$ cat config.mk
export PLATFORM = ihp-sg13g2
export DESIGN_NAME = key_debounce
export DESIGN_NICKNAME = d
export VERILOG_FILES = /design/src/rtl/key_pkg.sv /design/src/rtl/sync_2ff.sv /design/src/rtl/key_debounce.sv
export SDC_FILE = /design/constraint.sdc
export NUM_CORES = 1
export LEC_CHECK = 0
export BUFFER_PORTS_ARGS = -buffer_cell sg13g2_buf_1
export CAP_MARGIN = 0
export CORE_MARGIN = 25
export CORE_UTILIZATION = 40
export CTS_CLUSTER_SIZE = 5
export DETAILED_ROUTE_END_ITERATION = 7
export GPL_TIMING_DRIVEN = 0
export PLACE_DENSITY = 0.63
export SKIP_LAST_GASP = 1
export SYNTH_ARGS = -nofsm -noshare
export SYNTH_HDL_FRONTEND = slang
export SYNTH_SLANG_ARGS = --single-unit
$ cat constraint.sdc
create_clock -name sys_clk -period 1.3 [get_ports sys_clk]
set_input_delay 0.26 -clock sys_clk [delete_from_list [all_inputs] [get_ports sys_clk]]
set_output_delay 0.26 -clock sys_clk [all_outputs]
set_load 0.005 [all_outputs]
$ cat src/rtl/key_pkg.sv
// Shared types and constants for the key debouncer.
// Release-flag port is controlled by KEY_DEBOUNCE_RELEASE_FLAG_EN.
package key_pkg;

  typedef enum logic [1:0] {
    REL       = 2'd0,
    DEB_PRESS = 2'd1,
    PRS       = 2'd2,
    DEB_REL   = 2'd3
  } key_state_e;

  localparam int DEBOUNCE_20MS_50MHZ = 1_000_000;

  // Counter width; keeps at least one bit for CNT_MAX of 1.
  function automatic int cnt_w(input int n);
    return (n < 2) ? 1 : $clog2(n);
  endfunction

endpackage

$ cat src/rtl/sync_2ff.sv
// Two-flop synchronizer for one asynchronous bit.
// Reset value is a parameter so it can match the idle level.
module sync_2ff #(
  parameter logic RST_VAL = 1'b0
) (
  input  logic i_clk,
  input  logic i_rst_n,
  input  logic i_d,
  output logic o_q
);

  logic r_s1;
  logic r_s2;

  always_ff @(posedge i_clk or negedge i_rst_n) begin
    if (!i_rst_n) begin
      r_s1 <= RST_VAL;
      r_s2 <= RST_VAL;
    end else begin
      r_s1 <= i_d;
      r_s2 <= r_s1;
    end
  end

  assign o_q = r_s2;

endmodule

$ cat src/rtl/key_debounce.sv
// Key debouncer: 2-flop sync, 4-state FSM, press/release pulses.
// KEY_DEBOUNCE_RELEASE_FLAG_EN adds the key_rel_flag output.
module key_debounce
  import key_pkg::*;
#(
  parameter int   CNT_MAX    = DEBOUNCE_20MS_50MHZ,
  parameter logic IDLE_LEVEL = 1'b1
) (
  input  logic sys_clk,
  input  logic sys_rst_n,
  input  logic key_in,
  output logic key_out,
  output logic key_flag
`ifdef KEY_DEBOUNCE_RELEASE_FLAG_EN
  ,
  output logic key_rel_flag
`endif
);

  localparam int CW = cnt_w(CNT_MAX);
  // The cycle that leaves a stable state is the first counted one.
  localparam logic [CW-1:0] ACC =
    CW'((CNT_MAX >= 2) ? CNT_MAX - 2 : 0);

  logic       w_key_s;
  logic       w_prs;
  logic       w_busy;
  logic       w_direct;

  key_state_e r_state;
  key_state_e w_state_nxt;
  logic [CW-1:0] r_cnt;
  logic [CW-1:0] w_cnt_nxt;
  logic       r_key_out;
  logic       w_key_out_nxt;
  logic       r_flag;
  logic       w_flag_nxt;
  logic       r_rel;
  logic       w_rel_nxt;

  sync_2ff #(
    .RST_VAL (IDLE_LEVEL)
  ) u_sync (
    .i_clk   (sys_clk),
    .i_rst_n (sys_rst_n),
    .i_d     (key_in),
    .o_q     (w_key_s)
  );

  assign w_prs    = (w_key_s != IDLE_LEVEL);
  // Never let two pulses land on adjacent cycles.
  assign w_busy   = r_flag | r_rel;
  assign w_direct = (CNT_MAX == 1) && !w_busy;

  always_comb begin
    w_state_nxt   = r_state;
    w_cnt_nxt     = '0;
    w_key_out_nxt = r_key_out;
    w_flag_nxt    = 1'b0;
    w_rel_nxt     = 1'b0;
    unique case (r_state)
      REL: begin
        if (w_prs) begin
          if (w_direct) begin
            w_state_nxt   = PRS;
            w_key_out_nxt = ~IDLE_LEVEL;
            w_flag_nxt    = 1'b1;
          end else begin
            w_state_nxt = DEB_PRESS;
          end
        end
      end
      DEB_PRESS: begin
        if (!w_prs) begin
          w_state_nxt = REL;
        end else if (r_cnt == ACC) begin
          w_state_nxt   = PRS;
          w_key_out_nxt = ~IDLE_LEVEL;
          w_flag_nxt    = 1'b1;
        end else begin
          w_cnt_nxt = r_cnt + 1'b1;
        end
      end
      PRS: begin
        if (!w_prs) begin
          if (w_direct) begin
            w_state_nxt   = REL;
            w_key_out_nxt = IDLE_LEVEL;
            w_rel_nxt     = 1'b1;
          end else begin
            w_state_nxt = DEB_REL;
          end
        end
      end
      DEB_REL: begin
        if (w_prs) begin
          w_state_nxt = PRS;
        end else if (r_cnt == ACC) begin
          w_state_nxt   = REL;
          w_key_out_nxt = IDLE_LEVEL;
          w_rel_nxt     = 1'b1;
        end else begin
          w_cnt_nxt = r_cnt + 1'b1;
        end
      end
      default: w_state_nxt = REL;
    endcase
  end

  always_ff @(posedge sys_clk or negedge sys_rst_n) begin
    if (!sys_rst_n) begin
      r_state   <= REL;
      r_cnt     <= '0;
      r_key_out <= IDLE_LEVEL;
      r_flag    <= 1'b0;
      r_rel     <= 1'b0;
    end else begin
      r_state   <= w_state_nxt;
      r_cnt     <= w_cnt_nxt;
      r_key_out <= w_key_out_nxt;
      r_flag    <= w_flag_nxt;
      r_rel     <= w_rel_nxt;
    end
  end

  assign key_out  = r_key_out;
  assign key_flag = r_flag;
`ifdef KEY_DEBOUNCE_RELEASE_FLAG_EN
  assign key_rel_flag = r_rel;
`endif

endmodule

==> impl_metrics.py, run 1 <==
metrics = {
    "synthesis": {
        "yosysSeqAreaShare": 0.585,
        "ys_warn_count": 1,
        "ys_ff_latch": 26,
        "avgSynthCellArea_um2": 18.5,
        "syn_nets": 121,
        "syn_inst": 118,
        "syn_area_um2": 2180,
        "synthDistinctLibCells": 22,
    },
    "power": {
        "vdd_drop_max_v": 0.00382,
        "p_leak_nw": 185,
        "clockPowerShare": 0.220,
        "internal_power_w": 0.00124,
        "power_density_nw_per_um2": 586,
        "p_comb_frac": 0.020,
        "finalPower_w": 0.00143,
        "power_switching_w": 0.000192,
        "switching_share": 0.134,
        "p_seq_frac": 0.760,
    },
    "global_routing": {
        "grtUsagemetal3": 0.0441,
        "track_usage": 0.0292,
        "grt_pass1_vias": 869,
        "use_metal2": 0.0762,
        "antenna_found_initial": 0,
        "grt_max_degree": 9,
        "grt_pass1_wl_um": 5100,
        "use_metal4": 0,
        "top_usage_layer": "Metal2",
        "grt_overflow_total": 0,
    },
    "status": {
        "outcome": "finished, final reports clean",
    },
    "cells_and_area": {
        "num_antenna_cells": 0,
        "fin_area_um2": 2440,
        "post-route-util": 0.466,
        "layout-drive-gt1-share": 0.0897,
        "layout_common_cells": "dfrbpq_1 (24), nor2_1 (22), buf_1 (17), xor2_1 (13)",
        "final_common_cell": "dfrbpq_1",
        "final_nets": 148,
        "area_delta_synth_final_pct": 12.0,
    },
    "detailed_routing": {
        "drt-total-wl_um": 3090,
        "drtIter0Drc": 23,
        "routedWlPerCell_um": 21.3,
        "ant_nets": 0,
        "drt_pass1_iterations": 4,
        "drc_errors": 0,
        "via_count": 856,
        "viasPerCell": 5.90,
    },
    "cts": {
        "cts.sinks": 26,
        "tritoncts": "built",
        "clk_latency_ns": 0.20,
        "clockRootBuffer": "buf_4",
        "cts_buffers": 5,
        "cts_max_level": 2,
        "clock_path_buffers": 2,
        "clk_pin_slew_ns": 0.05,
    },
    "floorplan": {
        "die_w_um": 124,
        "initial_core_util": 0.416,
        "nWellTaps": 0,
        "io-pin-count": 5,
        "fp-row-count": 19,
        "core_um2": 5240,
        "die_area_um2": 15300,
        "fp.dieH_um": 124,
    },
    "place": {
        "dpl.hpwl_um": 2220,
        "gp_congestion": 0.439,
        "io_buffers": 4,
        "postPlaceCellArea_um2": 2250,
    },
    "critical_path": {
        "arrival_ns": 1.29,
        "worstPathMaxFanout": 4,
        "end_kind": "flop",
        "startpoint_type": "flop",
        "crit_type": "reg2reg",
        "cp.required_ns": 1.37,
    },
    "sta": {
        "clock_skew_ns": 0.00479,
        "drv_fanout": 0,
        "finalMaxSlewViolations": 0,
        "fin_crit_ns": 1.22,
        "hold_viol_final": 0,
        "worstMarginPinSlew_ns": 0.222,
        "setup_viol_count_final": 0,
        "period_share": 0.941,
        "relSlewSlack": 0.912,
        "max_freq_mhz": 817,
        "whs_ns": 0.170,
    },
    "hold_path": {
        "hold_path.class": "in2reg",
    },
    "run": {
        "drv_cap": 0,
    },
}
==> worst paths after layout <==
kind | start | to | slack [ns] | cells past startpoint
setup / recovery | r_cnt[16]$_DFF_PN0_ | key_out$_DFFE_PN1P_ | 0.08 | 5
hold / removal | key_in | u_sync.r_s1$_DFF_PN1_ | 0.17 | 2
setup reg to reg | r_cnt[16]$_DFF_PN0_ | key_out$_DFFE_PN1P_ | 0.08 | 5
hold reg to reg | u_sync.r_s1$_DFF_PN1_ | u_sync.o_q$_DFF_PN1_ | 0.20 | 0
max in group asynchronous | sys_rst_n | r_cnt[6]$_DFF_PN0_ | 0.63 | 3
min in group asynchronous | sys_rst_n | u_sync.r_s1$_DFF_PN1_ | 0.39 | 2
==> cell families after synthesis <==
kind of cell,Yosys count,share of synthesized area
AOI/OAI and AO/OA,4,0.0175
and+or+nand+nor,64,0.258
DFF,26,0.585
buffers and inverters,5,0.0133
xor gates and xnor gates,19,0.127
==> synth_stat cells <==
library cell	n	area, um^2
nor2b_1	1	9.07
or3_1	1	12.7
and3_1	2	25.4
and2_1	4	36.3
dfrbpq_1	26	1270
nand4_1	4	43.5
xnor2_1	6	87.1
a22oi_1	1	10.8
a21oi_1	1	9.07
nand3b_1	1	12.7
nor4_2	1	21.8
buf_1	1	7.26
nand2_1	10	72.6
inv_1	4	21.8
nor3_1	2	18.1
xor2_1	13	189
nand2b_1	2	18.1
nor4_1	3	32.7
o21ai_1	2	18.1
or2_1	1	9.07
nor2_1	22	160
nand3_1	10	90.7
==> metrics by stage <==
step | TNS, ns | worst slack [ns] | instances
2_1_floorplan | 0 | 0.0657 | 118
3_3_place_gp | -0.334 | -0.137 | 122
3_5_place_dp | -0.618 | -0.172 | 128
4_1_cts | 0 | 0.0286 | 140
5_1_grt | -0.0105 | -0.0105 | 145
6_report | 0 | 0.0764 | 145
==> per-layer routing <==
layer / part of all wire / wire length, um
Metal4: 0.0084 / 26
Metal5: 0 / 0
Metal3: 0.42 / 1290
Metal2: 0.57 / 1770
==> sequential cells by signal (all words and copies together) (netlist names) <==
name and cells:
key_flag 1, key_out 1, r_cnt 20, r_state 2, u_sync.o_q 1, u_sync.r_s1 1
==> repair_timing <==
action,4_1_cts,5_1_grt
resized for setup,1,6
setup buffers,5,5
hold buffers,0,0
pin swaps,2,5
endpoints found under the setup margin,14,16
==> layout make-up <==
cell class,count,area (um^2)
Sequential cell,26,1280
Buffer,1,7.26
Multi-Input combinational cell,87,887
Timing Repair Buffer,20,163
Inverter,4,21.8
Clock buffer,5,72.6
Fill cell,298,2800
Clock inverter,2,10.9
==> power by group through the flow <==
stage               registers (W)  clock network (W)    logic, W
CTS                       0.00109           0.000327   0.0000277
global placement          0.00110                  0   0.0000233
finish                    0.00109           0.000315   0.0000280
floorplan                 0.00110                  0  0.00000951
detailed placement        0.00110                  0   0.0000274
global route              0.00109           0.000361   0.0000324
==> worst max-delay path, cell delays in order, from the launching register on <==
cell and delay (ns):
dfrbpq_1 0.22, nand3_1 0.19, nor3_1 0.18, nand4_1 0.24
or2_1 0.17, a22oi_1 0.09
Power figures use the tool's default switching activity.
==> run 2, diff against run 1 <==
--- a/config.mk
+++ b/config.mk
@@ -12,6 +12,7 @@
 export CTS_CLUSTER_SIZE = 5
 export DETAILED_ROUTE_END_ITERATION = 7
 export GPL_TIMING_DRIVEN = 0
+export MAX_ROUTING_LAYER = Metal4
 export PLACE_DENSITY = 0.63
 export SKIP_LAST_GASP = 1
 export SYNTH_ARGS = -nofsm -noshare
==> run 2 against run 1 <==
Compared with the run above:
- die area did not move
- combinational power about the same
- setup slack improved by 0.0058 ns
- final area did not move
- clock skew about the same
- clock-buffer cell count unchanged
- sequential share of layout area is the same
- critical path depth unchanged
- largest cell class unchanged
==> impl_metrics.py, run 2 (synthesis gave the netlist of run 1 again) <==
metrics = {
    "power": {
        "p_comb_frac": 0.020,
        "clockPowerShare": 0.220,
        "power_density_nw_per_um2": 586,
        "finalPower_w": 0.00143,
        "internal_power_w": 0.00124,
        "p_leak_nw": 185,
        "p_seq_frac": 0.760,
        "vdd_drop_max_v": 0.00382,
        "switching_share": 0.134,
        "power_switching_w": 0.000192,
    },
    "cells_and_area": {
        "final_nets": 148,
        "layout-drive-gt1-share": 0.0897,
        "largest_register_ffs": 20,
        "post-route-util": 0.466,
        "fillers": 298,
        "reg_top3": "r_cnt: 20 flops, r_state: 2 flops",
        "num_antenna_cells": 0,
        "regMostFlops": "r_cnt",
        "final_common_cell": "dfrbpq_1",
        "fin_area_um2": 2440,
        "layout_common_cells": "dfrbpq_1 (24), nor2_1 (22), buf_1 (17), xor2_1 (13)",
        "area_delta_synth_final_pct": 12.0,
    },
    "run": {
        "drv_cap": 0,
    },
    "global_routing": {
        "track_usage": 0.0404,
        "antenna_found_initial": 0,
        "grt_overflow_total": 0,
        "grt_pass1_wl_um": 5090,
        "grt_max_degree": 9,
        "grt_pass1_vias": 877,
    },
    "critical_path": {
        "cp.required_ns": 1.37,
        "worstPathMaxFanout": 4,
        "arrival_ns": 1.29,
        "startpoint_type": "flop",
        "crit_type": "reg2reg",
        "end_kind": "flop",
    },
    "floorplan": {
        "fp-row-count": 19,
        "fp.dieH_um": 124,
        "core_um2": 5240,
        "nWellTaps": 0,
        "io-pin-count": 5,
        "die_area_um2": 15300,
        "die_w_um": 124,
        "initial_core_util": 0.416,
    },
    "detailed_routing": {
        "via_count": 842,
        "drt_pass1_iterations": 4,
        "ant_nets": 0,
        "viasPerCell": 5.81,
        "drc_errors": 0,
        "drtIter0Drc": 30,
        "drt-total-wl_um": 3070,
        "routedWlPerCell_um": 21.2,
    },
    "sta": {
        "fin_crit_ns": 1.22,
        "setup_viol_count_final": 0,
        "worst_slack_ns": 0.0822,
        "relSlewSlack": 0.910,
        "max_freq_mhz": 821,
        "clock_skew_ns": 0.00455,
        "period_share": 0.937,
        "hold_viol_final": 0,
        "fin_tns_setup_ns": 0,
        "drv_fanout": 0,
        "worstMarginPinSlew_ns": 0.226,
        "finalMaxSlewViolations": 0,
    },
    "cts": {
        "cts_buffers": 5,
        "hold_buffers": 0,
        "clk_latency_ns": 0.20,
        "cts.sinks": 26,
        "cts_max_level": 2,
        "tritoncts": "built",
        "clock_path_buffers": 2,
        "clockRootBuffer": "buf_4",
        "clk_pin_slew_ns": 0.05,
    },
    "hold_path": {
        "hold_path.class": "in2reg",
    },
    "status": {
        "outcome": "finished, final reports clean",
    },
    "place": {
        "gp_congestion": 0.534,
        "dpl.hpwl_um": 2220,
        "pre_cts_slack_ns": -0.172,
        "postPlaceCellArea_um2": 2250,
        "io_buffers": 4,
    },
}
-- run 2: cell counts in the layout (fill, tap and decap cells not counted) --
No cell type changed its count.
-- run 2: worst max-delay path, cell delays in order, from the launching register on --
cell      delay (ns)
dfrbpq_1        0.22
nand3_1         0.19
nor3_1          0.18
nand4_1         0.24
or2_1           0.17
a22oi_1         0.09
-- run 2: layout make-up --
class	count	area, um^2	share of cell area
clock inverter	2	10.9	0.00446
buffer	1	7.26	0.00297
sequential	26	1280	0.523
clock buffer	5	72.6	0.0297
timing repair buffer	20	163	0.0669
inverter	4	21.8	0.00892
multi-input combinational	87	887	0.364
-- run 2: metrics by stage --
stage	hold WS, ns	cells
2_1_floorplan	0.184	118
3_3_place_gp	0.186	122
3_5_place_dp	0.191	128
4_1_cts	0.167	140
5_1_grt	0.173	145
6_report	0.169	145
-- run 2: power by group through the flow --
stage	clock network (W)	logic, W	registers (W)
2_1_floorplan	0	0.00000951	0.00110
3_3_place_gp	0	0.0000233	0.00110
3_5_place_dp	0	0.0000274	0.00110
4_1_cts	0.000327	0.0000277	0.00109
5_1_grt	0.000361	0.0000324	0.00109
6_report	0.000315	0.0000282	0.00109
-- run 2: final timing paths --
path	slack, ns	startpoint	cells past startpoint	to
min	0.17	key_in	2	u_sync.r_s1$_DFF_PN1_
max in group asynchronous	0.62	sys_rst_n	3	r_cnt[6]$_DFF_PN0_
min in group asynchronous	0.39	sys_rst_n	2	u_sync.r_s1$_DFF_PN1_
max	0.08	r_cnt[16]$_DFF_PN0_	5	key_out$_DFFE_PN1P_
max reg2reg	0.08	r_cnt[16]$_DFF_PN0_	5	key_out$_DFFE_PN1P_
min reg2reg	0.20	u_sync.r_s1$_DFF_PN1_	0	u_sync.o_q$_DFF_PN1_
-- run 2: per-layer routing --
layer   global-route usage  up-vias  wire length (um)
Metal1                   -      474                 -
Metal2              0.0759      359              1760
Metal3              0.0441        9              1280
Metal4                   0        0                32
Metal5                   -        -                 0
-- run 2: repair_timing --
item | 4_1_cts | 5_1_grt
pin swaps | 2 | 5
hold endpoints to repair | 0 | 0
gates resized for setup | 1 | 6
setup buffers | 5 | 5
endpoints found under the setup margin | 14 | 16
==> run 3, diff against run 2 <==
--- a/config.mk
+++ b/config.mk
@@ -8,12 +8,12 @@
 export BUFFER_PORTS_ARGS = -buffer_cell sg13g2_buf_1
 export CAP_MARGIN = 0
 export CORE_MARGIN = 25
-export CORE_UTILIZATION = 40
+export CORE_UTILIZATION = 50
 export CTS_CLUSTER_SIZE = 5
 export DETAILED_ROUTE_END_ITERATION = 7
 export GPL_TIMING_DRIVEN = 0
 export MAX_ROUTING_LAYER = Metal4
-export PLACE_DENSITY = 0.63
+export PLACE_DENSITY = 0.75
 export SKIP_LAST_GASP = 1
 export SYNTH_ARGS = -nofsm -noshare
 export SYNTH_HDL_FRONTEND = slang
==> run 3 against run 2 <==
Compared with the run above:
- utilization grew 10 points
- critical path type unchanged
- sequential power is essentially flat
- cell count decreased by 2.1%
- critical endpoint unchanged
- clock skew about the same
- hold slack worse by 0.019 ns
- register-to-register slack worse by 0.02 ns
- clock-buffer cell count unchanged
- sequential share of layout area rose by 1.2 points
- largest power group unchanged
==> impl_metrics.py, run 3 (synthesis gave the netlist of run 1 again) <==
metrics = {
    "status": {
        "outcome": "finished, final reports clean",
    },
    "global_routing": {
        "grt_pass1_vias": 909,
        "grt_pass1_wl_um": 5190,
        "antenna_found_initial": 0,
        "grt_max_degree": 9,
        "track_usage": 0.0473,
        "grt_overflow_total": 0,
    },
    "place": {
        "postPlaceCellArea_um2": 2260,
        "gp_congestion": 0.537,
        "io_buffers": 4,
        "pre_cts_slack_ns": -0.204,
        "dpl.hpwl_um": 2190,
    },
    "sta": {
        "worst_slack_ns": 0.0629,
        "relSlewSlack": 0.911,
        "worstMarginPinSlew_ns": 0.224,
        "max_freq_mhz": 808,
        "hold_viol_final": 0,
        "fin_crit_ns": 1.24,
        "drv_fanout": 0,
        "period_share": 0.952,
        "setup_viol_count_final": 0,
        "finalMaxSlewViolations": 0,
        "clock_skew_ns": 0.00497,
        "rsz0062_at_grt": "true",
    },
    "detailed_routing": {
        "via_count": 866,
        "viasPerCell": 6.10,
        "drt_pass1_iterations": 4,
        "routedWlPerCell_um": 21.1,
        "wl_metal4_um": 31,
        "drtIter0Drc": 43,
        "ant_nets": 0,
        "wl_metal2_um": 1720,
        "dr.max_layer_used": "Metal4",
        "drt-total-wl_um": 3000,
        "drc_errors": 0,
        "wl_metal3_um": 1250,
    },
    "floorplan": {
        "nWellTaps": 0,
        "core_um2": 4190,
        "fp-row-count": 17,
        "fp.dieH_um": 116,
        "die_area_um2": 13500,
        "die_w_um": 116,
        "initial_core_util": 0.519,
        "io-pin-count": 5,
    },
    "critical_path": {
        "startpoint": "r_cnt[0]$_DFF_PN0_",
        "arrival_ns": 1.32,
        "worstPathMaxFanout": 7,
        "reg2reg_setup_slack_ns": 0.06,
        "crit_type": "reg2reg",
        "cp.required_ns": 1.38,
        "ff2ff_path_depth": 5,
        "r2r_end": "key_out$_DFFE_PN1P_",
        "startpoint_type": "flop",
        "end_kind": "flop",
        "r2r_start": "r_cnt[0]$_DFF_PN0_",
    },
    "power": {
        "power_density_nw_per_um2": 567,
        "internal_power_w": 0.00116,
        "clockPowerShare": 0.182,
        "p_seq_frac": 0.797,
        "p_leak_nw": 120,
        "p_comb_frac": 0.021,
        "vdd_drop_max_v": 0.00397,
        "switching_share": 0.139,
        "power_switching_w": 0.000188,
        "finalPower_w": 0.00135,
    },
    "cts": {
        "clock_path_buffers": 2,
        "hold_buffers": 0,
        "clockRootBuffer": "buf_2",
        "clk_pin_slew_ns": 0.08,
        "cts.sinks": 26,
        "cts_buffers": 5,
        "tritoncts": "built",
        "cts_max_level": 2,
        "clk_latency_ns": 0.21,
    },
    "cells_and_area": {
        "layout_common_cells": "dfrbpq_1 (24), nor2_1 (22), buf_1 (14), xor2_1 (13)",
        "reg_top3": "r_cnt: 20 flops, r_state: 2 flops",
        "regMostFlops": "r_cnt",
        "fin_area_um2": 2390,
        "largest_register_ffs": 20,
        "final_nets": 145,
        "final_common_cell": "dfrbpq_1",
        "num_antenna_cells": 0,
        "layout-drive-gt1-share": 0.0986,
        "area_delta_synth_final_pct": 9.58,
    },
    "hold_path": {
        "holdPathEnd": "u_sync.r_s1$_DFF_PN1_",
        "holdPathStages": 2,
        "hp-start": "key_in",
        "hold_path.class": "in2reg",
    },
    "run": {
        "drv_cap": 0,
    },
}
run 3: layout make-up:
class | instances | area [um^2]
Clock inverter | 2 | 10.9
Timing Repair Buffer | 17 | 131
Fill cell | 230 | 1810
Clock buffer | 5 | 45.4
Buffer | 1 | 7.26
Inverter | 4 | 21.8
Multi-Input combinational cell | 87 | 894
Sequential cell | 26 | 1280
run 3: critical path, cell delays in order (launching register included):
cell and delay, ns:
dfrbpq_1 0.25, nor4_1 0.23, and2_1 0.17, nand4_1 0.20, or2_1 0.17, a22oi_1 0.09
run 3: worst max path at each step:
| stage | slack, ns | end |
|---|---|---|
| floorplan | 0.07 | r_cnt[19]$_DFF_PN0_ |
| global placement | -0.14 | r_cnt[19]$_DFF_PN0_ |
| detailed placement | -0.20 | r_cnt[19]$_DFF_PN0_ |
| CTS | 0.05 | r_cnt[18]$_DFF_PN0_ |
| global route | -0.01 | r_cnt[19]$_DFF_PN0_ |
| finish | 0.06 | key_out$_DFFE_PN1P_ |
run 3: metal layers:
layer | vias to the layer above | global-route usage
Metal5 | - | -
Metal1 | 460 | -
Metal2 | 396 | 0.0877
Metal3 | 10 | 0.0527
Metal4 | 0 | 0
run 3: stage by stage:
stage | std cells | setup TNS (ns) | util | hold WS [ns]
6_report | 142 | 0 | 0.569 | 0.150
5_1_grt | 142 | -0.0108 | 0.569 | 0.121
4_1_cts | 140 | 0 | 0.564 | 0.137
3_5_place_dp | 129 | -0.958 | 0.538 | 0.192
3_3_place_gp | 122 | -0.342 | 0.526 | 0.185
2_1_floorplan | 118 | 0 | - | 0.184
run 3: what timing repair did:
action	in CTS	in global routing
setup buffers	4	2
resized for setup	2	4
endpoints found under the setup margin	15	14
pin swaps	2	3
run 3: power by group through the flow:
stage                     sequential [W]  clock (W)  combinational (W)
after floorplan                  0.00110          0         0.00000951
after global placement           0.00110          0          0.0000227
after detailed placement         0.00110          0          0.0000275
after CTS                        0.00108   0.000255          0.0000278
after global routing             0.00107   0.000290          0.0000324
final                            0.00108   0.000247          0.0000281
